===== src/rtl/mem_stage_lsu.sv =====
// MEM-stage load/store unit: single-outstanding data-memory handshake,
// store lane alignment, load formatting and the MEM/WB pipeline register.
module mem_stage_lsu #(
    parameter int XLEN   = 32,
    parameter int ADDR_W = 32
) (
    input  logic              clk,
    input  logic              rst_n,
    input  logic              valid_EXMEM,
    input  logic [XLEN-1:0]   alu_result_EXMEM,
    input  logic [XLEN-1:0]   rs2_data_EXMEM,
    input  logic [4:0]        rd_EXMEM,
    input  logic [2:0]        funct3_EXMEM,
    input  logic              store_flag_EXMEM,
    input  logic              load_flag_EXMEM,
    input  logic              reg_write_EXMEM,
    input  logic              forward_mem,
    output logic              dmem_req,
    output logic              dmem_we,
    output logic [ADDR_W-1:0] dmem_addr,
    output logic [3:0]        dmem_be,
    output logic [XLEN-1:0]   dmem_wdata,
    input  logic              dmem_ready,
    input  logic [XLEN-1:0]   dmem_rdata,
    output logic              stall_mem,
    output logic              misaligned_exc,
    output logic              valid_MEMWB,
    output logic              reg_write_MEMWB,
    output logic              load_flag_MEMWB,
    output logic [4:0]        rd_MEMWB,
    output logic [XLEN-1:0]   result_MEMWB
);

    typedef enum logic {IDLE, REQ} state_t;

    state_t state_q, state_d;

    // Request registers, stable for the whole REQ phase
    logic [ADDR_W-1:0] req_addr_q,  req_addr_d;
    logic [1:0]        req_off_q,   req_off_d;
    logic [2:0]        req_f3_q,    req_f3_d;
    logic [4:0]        req_rd_q,    req_rd_d;
    logic              req_store_q, req_store_d;
    logic [3:0]        req_be_q,    req_be_d;
    logic [XLEN-1:0]   req_wdata_q, req_wdata_d;

    // MEM/WB register
    logic              wb_valid_q, wb_valid_d;
    logic              wb_rw_q,    wb_rw_d;
    logic              wb_lf_q,    wb_lf_d;
    logic [4:0]        wb_rd_q,    wb_rd_d;
    logic [XLEN-1:0]   wb_res_q,   wb_res_d;

    logic            mem_op;
    logic            misaligned;
    logic            stall_raw;
    logic            misal_raw;
    logic [XLEN-1:0] store_src;
    logic [XLEN-1:0] lane_wdata;
    logic [3:0]      lane_be;
    logic [XLEN-1:0] rd_shifted;
    logic [XLEN-1:0] load_fmt;

    assign mem_op    = valid_EXMEM & (store_flag_EXMEM | load_flag_EXMEM);
    // MEM/WB still holds the older instruction during the accept cycle
    assign store_src = forward_mem ? wb_res_q : rs2_data_EXMEM;

    // Alignment check on the effective address
    always_comb begin
        misaligned = 1'b0;
        case (funct3_EXMEM[1:0])
            2'b01:   misaligned = alu_result_EXMEM[0];
            2'b10:   misaligned = (alu_result_EXMEM[1:0] != 2'b00);
            default: misaligned = 1'b0;
        endcase
    end

    // Store data replication and byte-enable generation
    always_comb begin
        lane_wdata = store_src;
        lane_be    = 4'b1111;
        if (store_flag_EXMEM) begin
            case (funct3_EXMEM[1:0])
                2'b00: begin
                    lane_wdata = {(XLEN/8){store_src[7:0]}};
                    lane_be    = 4'b0001 << alu_result_EXMEM[1:0];
                end
                2'b01: begin
                    lane_wdata = {(XLEN/16){store_src[15:0]}};
                    lane_be    = alu_result_EXMEM[1] ? 4'b1100 : 4'b0011;
                end
                default: begin
                    lane_wdata = store_src;
                    lane_be    = 4'b1111;
                end
            endcase
        end
    end

    // Load lane selection and sign/zero extension
    always_comb begin
        rd_shifted = dmem_rdata >> {req_off_q, 3'b000};
        case (req_f3_q)
            3'b000:  load_fmt = {{(XLEN-8){rd_shifted[7]}}, rd_shifted[7:0]};
            3'b100:  load_fmt = {{(XLEN-8){1'b0}}, rd_shifted[7:0]};
            3'b001:  load_fmt = {{(XLEN-16){rd_shifted[15]}}, rd_shifted[15:0]};
            3'b101:  load_fmt = {{(XLEN-16){1'b0}}, rd_shifted[15:0]};
            default: load_fmt = dmem_rdata;
        endcase
    end

    // Next-state, request capture and MEM/WB update
    always_comb begin
        state_d     = state_q;
        req_addr_d  = req_addr_q;
        req_off_d   = req_off_q;
        req_f3_d    = req_f3_q;
        req_rd_d    = req_rd_q;
        req_store_d = req_store_q;
        req_be_d    = req_be_q;
        req_wdata_d = req_wdata_q;
        wb_valid_d  = wb_valid_q;
        wb_rw_d     = wb_rw_q;
        wb_lf_d     = wb_lf_q;
        wb_rd_d     = wb_rd_q;
        wb_res_d    = wb_res_q;
        stall_raw   = 1'b0;
        misal_raw   = 1'b0;
        case (state_q)
            IDLE: begin
                if (mem_op) begin
                    wb_valid_d = 1'b0;
                    wb_rw_d    = 1'b0;
                    wb_lf_d    = 1'b0;
                    wb_rd_d    = '0;
                    wb_res_d   = '0;
                    if (misaligned) begin
                        misal_raw = 1'b1;
                    end else begin
                        stall_raw   = 1'b1;
                        req_addr_d  = {alu_result_EXMEM[ADDR_W-1:2], 2'b00};
                        req_off_d   = alu_result_EXMEM[1:0];
                        req_f3_d    = funct3_EXMEM;
                        req_rd_d    = rd_EXMEM;
                        req_store_d = store_flag_EXMEM;
                        req_be_d    = lane_be;
                        req_wdata_d = lane_wdata;
                        state_d     = REQ;
                    end
                end else begin
                    wb_valid_d = valid_EXMEM;
                    wb_rw_d    = reg_write_EXMEM;
                    wb_lf_d    = load_flag_EXMEM;
                    wb_rd_d    = rd_EXMEM;
                    wb_res_d   = alu_result_EXMEM;
                end
            end
            REQ: begin
                if (dmem_ready) begin
                    state_d    = IDLE;
                    wb_valid_d = 1'b1;
                    wb_rd_d    = req_rd_q;
                    if (req_store_q) begin
                        wb_rw_d  = 1'b0;
                        wb_lf_d  = 1'b0;
                        wb_res_d = '0;
                    end else begin
                        wb_rw_d  = (req_rd_q != 5'd0);
                        wb_lf_d  = 1'b1;
                        wb_res_d = load_fmt;
                    end
                end else begin
                    stall_raw = 1'b1;
                end
            end
            default: state_d = IDLE;
        endcase
    end

    // FSM state register
    always_ff @(posedge clk or negedge rst_n) begin
        if (!rst_n) state_q <= IDLE;
        else        state_q <= state_d;
    end

    // Request and MEM/WB registers
    always_ff @(posedge clk or negedge rst_n) begin
        if (!rst_n) begin
            req_addr_q  <= '0;
            req_off_q   <= '0;
            req_f3_q    <= '0;
            req_rd_q    <= '0;
            req_store_q <= 1'b0;
            req_be_q    <= '0;
            req_wdata_q <= '0;
            wb_valid_q  <= 1'b0;
            wb_rw_q     <= 1'b0;
            wb_lf_q     <= 1'b0;
            wb_rd_q     <= '0;
            wb_res_q    <= '0;
        end else begin
            req_addr_q  <= req_addr_d;
            req_off_q   <= req_off_d;
            req_f3_q    <= req_f3_d;
            req_rd_q    <= req_rd_d;
            req_store_q <= req_store_d;
            req_be_q    <= req_be_d;
            req_wdata_q <= req_wdata_d;
            wb_valid_q  <= wb_valid_d;
            wb_rw_q     <= wb_rw_d;
            wb_lf_q     <= wb_lf_d;
            wb_rd_q     <= wb_rd_d;
            wb_res_q    <= wb_res_d;
        end
    end

    // Combinational outputs are forced low while reset is held
    assign stall_mem       = rst_n & stall_raw;
    assign misaligned_exc  = rst_n & misal_raw;
    assign dmem_req        = (state_q == REQ);
    assign dmem_we         = (state_q == REQ) & req_store_q;
    assign dmem_addr       = req_addr_q;
    assign dmem_be         = req_be_q;
    assign dmem_wdata      = req_wdata_q;
    assign valid_MEMWB     = wb_valid_q;
    assign reg_write_MEMWB = wb_rw_q;
    assign load_flag_MEMWB = wb_lf_q;
    assign rd_MEMWB        = wb_rd_q;
    assign result_MEMWB    = wb_res_q;

endmodule


===== config.mk =====
export PLATFORM = asap7
export DESIGN_NAME = mem_stage_lsu
export DESIGN_NICKNAME = d
export VERILOG_FILES = /design/src/rtl/mem_stage_lsu.sv
export SDC_FILE = /design/constraint.sdc
export NUM_CORES = 1
export LEC_CHECK = 0
export ABC_AREA = 1
export BUFFER_PORTS_ARGS = -buffer_cell BUFx2_ASAP7_75t_R
export CORE_UTILIZATION = 30
export CORNER = WC
export CTS_BUF_LIST = BUFx8_ASAP7_75t_R
export DETAILED_ROUTE_END_ITERATION = 8
export GPL_ROUTABILITY_DRIVEN = 0
export MAX_ROUTING_LAYER = M5
export PLACE_DENSITY_LB_ADDON = 0.1
export REMOVE_ABC_BUFFERS = 1
export SLEW_MARGIN = 20
export SYNTH_ARGS = -nofsm -noshare
export SYNTH_HDL_FRONTEND = slang
export SYNTH_SLANG_ARGS = --single-unit

===== constraint.sdc =====
# times in ps, capacitances in fF
create_clock -name clk -period 445 [get_ports clk]
set_input_delay 66.75 -clock clk [delete_from_list [all_inputs] [get_ports clk]]
set_output_delay 66.75 -clock clk [all_outputs]
set_load 1 [all_outputs]

# Word level (Yosys, flattened, before mapping)
# Cells that the tools add are included.
# totals
input_bits	112
word_cells	66
out_inout_bits	112
ff_bits	118
# classes
n_eq_ne	6
n_bitwise	7
shift	2
n_reduce_logical	5
mux	33
# ops
cell	count
$mux 32	5
$pmux 32 s2	2
$pmux 32 s4	1
$shr 32x5->16	1
$mux 1	14
$mux 5	2
$pmux 1 s2	5
$pmux 5 s2	1
$mux 4	2
$pmux 4 s2	1
$eq 3x3->1 const B	2
$reduce_bool 5->1	1
$and 1x1->1	4
$shl 1x2->4 const A	1
$eq 3x1->1 const B	1
$logic_not 3->1	1
$reduce_and 3->1	1
$eq 2x1->1 const B	1
$eq 2x2->1 const B	1
$logic_not 2->1	1
$ne 2x2->1 const B	1
$not 1->1	2
$reduce_bool 2->1	1
$or 1x1->1	1

# Depth between registers and ports, before layout
# Gate-level depths: netlist of run 1.
# depth
depth_word	6
mapped_depth	9

# Least setup slack after synthesis of run 1
# OpenSTA, ideal clock, no wires.
# synth_path
path_type	reg-to-reg
start	register req_off_q[1]
end	register wb_res_q[20], in the netlist result_MEMWB[20]
path_slack_ps	38.5
stages_incl_launch_ff	9
required_ps	408.6
period_less_slack_ps	406.5
n_path_buf	2
setup_ps	36.4
arrival_time_ps	370.1
cell_sequence	DFFASRHQNx1 BUFx4f INVx1 AND3x1 OAI21x1 NAND2x2 BUFx3 OAI21x1 AOI21x1
# synth_via
elab_chain_cells	5
# synth_rtl
element	line	text
from (decl)	40	logic [1:0] req_off_q, req_off_d;
from (signal assigned)	203	req_off_q <= req_off_d;
$shr 32x5->16	102	rd_shifted = dmem_rdata >> {req_off_q, 3'b000};
$pmux 32 s4	103	case (req_f3_q)
$mux 32	163	if (req_store_q) begin
$mux 32	159	if (dmem_ready) begin
$pmux 32 s2	129	case (state_q)
to (signal assigned)	213	wb_res_q <= wb_res_d;
to (decl)	52	logic [XLEN-1:0] wb_res_q, wb_res_d;
# No other way between the ends. The select of a mux whose other input is x is not followed.
# A chain may end at the register's enable or synchronous reset.

# Final worst setup path of run 1
# layout_path
start	register state_q, in the netlist dmem_req
end	output port stall_mem
# layout_via
elab_chain_cells	3
# layout_rtl
element	line	text
from (decl)	36	state_t state_q, state_d;
from (signal assigned)	183	else state_q <= state_d;
$not 1->1 (no source line)	-	
$pmux 1 s2 *	129	
net stall_raw	56	logic stall_raw;
$and 1x1->1 *	218	assign stall_mem = rst_n & stall_raw;
to (decl)	25	output logic stall_mem,
# The timed path passes the listed nets; every way through them passes the cells marked *.

==> results.ini, run 1 <==
[synth]
synth_warnings = 1
syn_inst = 907
yosys.area.top_type = DFFASRHQNx1
synth_top_cells_by_count = INVx1 (169), NOR2x1 (138), AO21x1 (120), DFFASRHQNx1 (118), OAI21x1 (73)
synth_top_flop_cell = DFFASRHQNx1
synth-seq-cells = 118
synth_top_area_frac = 0.399
yosysMostFrequentCell = INVx1
seq_area_frac_synth = 0.399
synth_area_um2 = 112
ys_types = 27
async_flop_share = 1.00
postSynthAreaPerCell_um2 = 0.124
synthTopCellsByArea = DFFASRHQNx1 (40%), NOR2x1 (11%), AO21x1 (9.4%)

[setup_path]
crit_fanout = 3
end_kind = primary output
startpoint = dmem_req$_DFF_PN0_
worstPathArrival_ps = 366
cpLargestDelayFamily = simple AND/OR/NAND/NOR gates
crit_buf_inv = 2
crit_type = flop to primary output
r2r-start = dmem_req$_DFF_PN0_
critPathLaunchType = flop
cpMaxStageDelayCell = DFFASRHQNx1
required_ps = 378
cp_cell_sequence = NAND2x1, NOR2x2, INVx4, NAND2x2, AND2x4, BUFx6f
slowest_delay_ps = 112

[layout]
n_antenna_cell = 0
area_growth_pct = 28.2
fillers = 2094
postLayoutCellArea_um2 = 144
final_net_count = 1388
drive_above_1_share = 0.332

[timing]
finalCritPeriodShare = 0.971
slew_violations = 0
fin_crit_ps = 432
relSlewSlack = 0.323
fmax_ghz = 2.31
fin_worst_skew_ps = 5.96
tns_ps = 0
rsz0062_at_grt = true
worst_pin_slew_ps = 217
finalSetupViolCount = 0
hold_viol = 0

[floorplan]
start_util = 0.303
die_w_um = 21.3
die_h_um = 21.3
core-area_um2 = 370
die_area_um2 = 455
pin_count = 224
rows = 71

[routing]
route.detailed.drc = 0
wl_per_cell_um = 2.39
drt-vias-per-instance = 6.32
ant_nets = 0
first_pass_iters = 4
drtIter0Drc = 136
routed-via-count = 9044
drt_wl_total_um = 3420

[clocking]
clk_latency_ps = 93
numCtsBuffers = 17
clk_pin_slew_ps = 26
cts_tree = done
cts_sinks = 118
clockRootBuffer = BUFx8
h-tree-depth = 4
cts_buffer_depth = 2

[global_routing]
grt_pass1_vias = 8473
overflow = 0
grt_pass1_wl_um = 5080
grt_max_degree = 52
track_usage = 0.120

[placed_design]
hpwl_um = 2590
placedInstanceArea_um2 = 137
numPortBuffers = 221

[power_and_ir_drop]
p_int_uw = 637
combPwrFrac = 0.443
vdd_drop_max_v = 0.00229
seqPwrFrac = 0.340
p_per_area_nw_per_um2 = 7310
netSwitchingPower_uw = 411
leakagePower_nw = 1390
sw_frac_of_total = 0.392
power_frac_clock = 0.217

[outcome]
status = completed

[worst_hold_path]
min_from = alu_result_EXMEM[24]
hp-class = input pin to flop

[run]
drv_cap = 0

-- power by group through the flow --
| stage | combinational (mW) | clock [mW] | sequential (mW) |
|---|---|---|---|
| 2_1_floorplan | 0.306 | 0 | 0.365 |
| 3_3_place_gp | 0.462 | 0 | 0.362 |
| 3_5_place_dp | 0.465 | 0 | 0.361 |
| 4_1_cts | 0.468 | 0.233 | 0.358 |
| 5_1_grt | 0.496 | 0.241 | 0.362 |
| 6_report | 0.465 | 0.228 | 0.357 |
-- kinds of logic after synthesis --
logic type             Yosys count  share of synthesized area
AOI/OAI and AO/OA              324                      0.307
other                            2                   0.000781
and+or+nand+nor                232                      0.184
DFF                            118                      0.399
buffers and inverters          231                      0.110
-- timing repair --
item	4_1_cts	5_1_grt
resized for setup	3	4
hold endpoints to repair	31	15
setup buffers	5	4
hold buffers	4	15
endpoints found under the setup margin	1	1
pin swaps	1	2
-- metal layers --
metal  global-route usage  up-vias  wire [um]
M7                      -        -          0
M1                      -     3491          -
M6                      -        0          0
M3                  0.168      432       1530
M4                 0.0298      142        236
M2                  0.223     4979       1490
M5                 0.0341        0        158
-- final cells by class --
cell class,count,area (um2),area share
multi-input cells,556,55.1,0.383
flip-flops and latches,118,44.7,0.311
repair buffers,291,22.5,0.157
inverters,172,7.65,0.0533
tie cells,120,5.25,0.0365
well taps,142,4.14,0.0288
clock buffers,17,2.97,0.0207
clock inverters,15,1.30,0.00903
-- worst reg2reg max path, stage delays in order, from the launching register on --
cell and delay (ps):
DFFASRHQNx1 112, BUFx6f 44, BUFx2 35, NOR2x1 42, BUFx6f 54, OA21x2 48, OAI21x1 21, AOI22x1 27
-- worst paths after layout --
| check | to | slack [ps] | cells past startpoint |
|---|---|---|---|
| max | stall_mem | 13 | 6 |
| min | dmem_addr[24]$_DFFE_PN0P_ | 7 | 2 |
| max reg2reg | result_MEMWB[1]$_DFFE_PN0P_ | 26 | 7 |
| min reg2reg | load_flag_MEMWB$_DFFE_PN0P_ | 86 | 1 |
| max in group asynchronous | result_MEMWB[0]$_DFFE_PN0P_ | 325 | 3 |
| min in group asynchronous | result_MEMWB[12]$_DFFE_PN0P_ | 52 | 3 |
-- metrics by stage --
| stage | hold WS (ps) | utilization | total power, mW | setup slack, ps | instances |
|---|---|---|---|---|---|
| 5_1_grt | 0.240 | 0.389 | 1.10 | -0.673 | 1431 |
| 2_1_floorplan | 38.5 | - | 0.671 | -482 | 966 |
| 6_report | 6.76 | 0.389 | 1.05 | 12.7 | 1431 |
| 4_1_cts | 0.0761 | 0.384 | 1.06 | 0.810 | 1412 |
| 3_5_place_dp | 74.6 | 0.371 | 0.826 | 23.6 | 1371 |
| 3_3_place_gp | 74.2 | 0.371 | 0.825 | 24.6 | 1371 |
-- flip-flops by register name, summed over array words and instances, names as in the netlist, 2 cells and up --
name and cells:
dmem_wdata 32, result_MEMWB 32, dmem_addr 30, rd_MEMWB 5
req_rd_q 5, dmem_be 4, req_f3_q 3, req_off_q 2
-- cell usage in the layout (no fill, tap or decap), drive strengths merged --
master     instances
OA21              52
TIEHI            118
AOI21             50
TIELO              2
AND4               1
AND2              36
NAND2             38
OR2                1
AND3               8
OAI21             73
NOR2             139
OA22               5
BUF              308
AO21             120
INV              187
AOI22             10
OR3                8
OR5                1
OAI22             14
DFFASRHQN        118
(Power assumes the default switching activity.)
==> run 2: changes to the inputs <==
--- a/config.mk
+++ b/config.mk
@@ -7,6 +7,7 @@
 export LEC_CHECK = 0
 export ABC_AREA = 1
 export BUFFER_PORTS_ARGS = -buffer_cell BUFx2_ASAP7_75t_R
+export CORE_MARGIN = 2.5
 export CORE_UTILIZATION = 30
 export CORNER = WC
 export CTS_BUF_LIST = BUFx8_ASAP7_75t_R
==> run 2 against run 1 <==
  * Utilization up 0.22 points
  * Sequential share of layout area up 0.27 points
  * First-iteration DRC count up 27%
  * Critical path type is now flop to flop
  * Largest power group unchanged
==> results.ini, run 2 (synthesized netlist as in run 1, its figures left out) <==
[setup_path]
worstPathArrival_ps = 495  ; +130 ps
cpLargestDelayFamily = buffers and inverters
end_kind = flop
cp_cell_sequence = NAND2x1, NOR2x2, BUFx2, BUFx2, BUFx5, NOR2x1, AO21x1
crit_type = flop to flop
cpMaxStageDelayCell = DFFASRHQNx1
critPathLaunchType = flop
crit_buf_inv = 3  ; +1
crit_fanout = 50  ; +47
crit_top_cell = BUFx2
cp.depth = 7  ; +1
slowest_delay_ps = 111  ; about the same
required_ps = 505  ; +127 ps
r2r_cells = 7  ; unchanged

[layout]
drive_above_1_share = 0.323  ; -0.00918
area_growth_pct = 27.1
final_cell_mix = BUFx2 (251), INVx1 (167), NOR2x1 (137)
final_common_cell = BUFx2
fin_cells = 1413  ; -1.3%
n_antenna_cell = 0  ; unchanged
final_net_count = 1372  ; -1.2%
finish.utilization = 0.391  ; +0.00219
postLayoutCellArea_um2 = 142  ; -0.85%

[clocking]
clockRootBuffer = BUFx8
cts_sinks = 118  ; unchanged
clk_pin_slew_ps = 24  ; -2 ps
h-tree-depth = 4  ; unchanged
clk_latency_ps = 92  ; about the same
cts_buffer_depth = 2  ; unchanged
cts_tree = done
numCtsBuffers = 17  ; unchanged

[routing]
wl_per_cell_um = 2.66  ; +11%
ant_nets = 0  ; unchanged
first_pass_iters = 2  ; -2
drt_wl_total_um = 3760  ; +10%
drt-vias-per-instance = 6.50  ; +2.9%
routed-via-count = 9190  ; +1.6%
drtIter0Drc = 173  ; +27%
route.detailed.drc = 0  ; unchanged

[power_and_ir_drop]
sw_frac_of_total = 0.382  ; -0.00913
p_int_uw = 649  ; +1.9%
leakagePower_nw = 1370  ; -1.8%
seqPwrFrac = 0.339  ; about the same
netSwitchingPower_uw = 403  ; -1.9%
p_per_area_nw_per_um2 = 7400  ; +1.3%
vdd_drop_max_v = 0.00227  ; -0.86%
combPwrFrac = 0.440  ; -0.003
power_frac_clock = 0.221  ; +0.004

[worst_hold_path]
hold_depth = 2  ; unchanged
hp-class = input pin to flop

[timing]
finalSetupViolCount = 0  ; unchanged
tns_ps = 0  ; unchanged
fin_crit_ps = 435  ; +3.16 ps
hold_viol = 0  ; unchanged
rsz0062_at_grt = true
relSlewSlack = 0.317  ; -0.00563
fmax_ghz = 2.30  ; -0.73%
final.setup.worst_slack_ps = 9.56  ; -3.16 ps
fin_worst_skew_ps = 6.64  ; +0.680 ps
slew_violations = 0  ; unchanged
worst_pin_slew_ps = 219  ; +1.80 ps
finalCritPeriodShare = 0.979  ; +0.00710

[floorplan]
die_w_um = 24.3  ; +14%
rows = 70  ; -1.4%
die_h_um = 24.3  ; +14%
core-area_um2 = 364  ; -1.4%
pin_count = 224  ; unchanged
die_area_um2 = 592  ; +30%
start_util = 0.308  ; +0.00433

[global_routing]
grt_pass1_wl_um = 5340  ; +5.1%
overflow = 0  ; unchanged
grt_pass1_vias = 8358  ; -1.4%
grt_max_degree = 59  ; +13%
track_usage = 0.0983  ; -0.0218

[placed_design]
numPortBuffers = 221  ; unchanged
hpwl_um = 2940  ; +14%
placedInstanceArea_um2 = 136  ; -0.59%
place_ws_ps = 24.7  ; +1.08 ps
dp_cells = 1362  ; -0.66%

[outcome]
status = completed

[run]
drv_cap = 0  ; unchanged

run 2: cell types whose count changed in the layout (fill, tap and decap cells not counted), moves of 3 or more:
cell | previous run | this run
BUFx8 | 17 | 21
BUFx2 | 264 | 251
INVx2 | 5 | 12
INVx3 | 5 | 2
INVx4 | 8 | 2
run 2: worst paths after layout:
kind / start / end / slack (ps)
setup / recovery: dmem_req$_DFF_PN0_ / dmem_addr[4]$_DFFE_PN0P_ / 10
hold / removal: alu_result_EXMEM[18] / dmem_addr[18]$_DFFE_PN0P_ / 6
setup reg to reg: dmem_req$_DFF_PN0_ / dmem_addr[4]$_DFFE_PN0P_ / 10
hold reg to reg: load_flag_MEMWB$_DFFE_PN0P_ / load_flag_MEMWB$_DFFE_PN0P_ / 89
max in group asynchronous: rst_n / dmem_wdata[3]$_DFFE_PN0P_ / 207
min in group asynchronous: rst_n / dmem_addr[23]$_DFFE_PN0P_ / 26
run 2: final cells by class:
| cell class | instances | area [um2] |
|---|---|---|
| Multi-Input combinational cell | 556 | 55.1 |
| Timing Repair Buffer | 275 | 21.3 |
| Clock buffer | 21 | 3.67 |
| Tap cell | 140 | 4.08 |
| Tie cell | 120 | 5.25 |
| Sequential cell | 118 | 44.7 |
| Inverter | 172 | 7.64 |
| Clock inverter | 11 | 0.685 |
| Fill cell | 2061 | 222 |
run 2: metrics by stage:
stage,total power [mW],hold WS (ps)
3_5_place_dp,0.828,85.2
5_1_grt,1.10,0.0968
3_3_place_gp,0.827,85.3
2_1_floorplan,0.671,38.5
4_1_cts,1.06,0.138
6_report,1.05,6.31
run 2: power by group through the flow:
stage | clock network [mW] | logic [mW] | registers [mW]
floorplan | 0 | 0.306 | 0.365
global placement | 0 | 0.465 | 0.362
detailed placement | 0 | 0.466 | 0.362
CTS | 0.237 | 0.469 | 0.358
global route | 0.245 | 0.496 | 0.362
finish | 0.233 | 0.464 | 0.358
run 2: routing by layer:
layer  wire (um)  global-route usage  vias to the layer above
M1             -                   -                     3459
M2          1530               0.167                     5110
M3          1560               0.131                      465
M4           375              0.0382                      156
M5           302              0.0385                        0
M6             0                   -                        0
M7             0                   -                        -
run 2: what timing repair did:
action | in CTS | in global routing
pin swaps | 1 | 3
gates resized for setup | 2 | 3
setup endpoints to repair | 1 | 1
hold endpoints to repair | 24 | 7
hold buffers | 2 | 7
setup buffers | 4 | 4
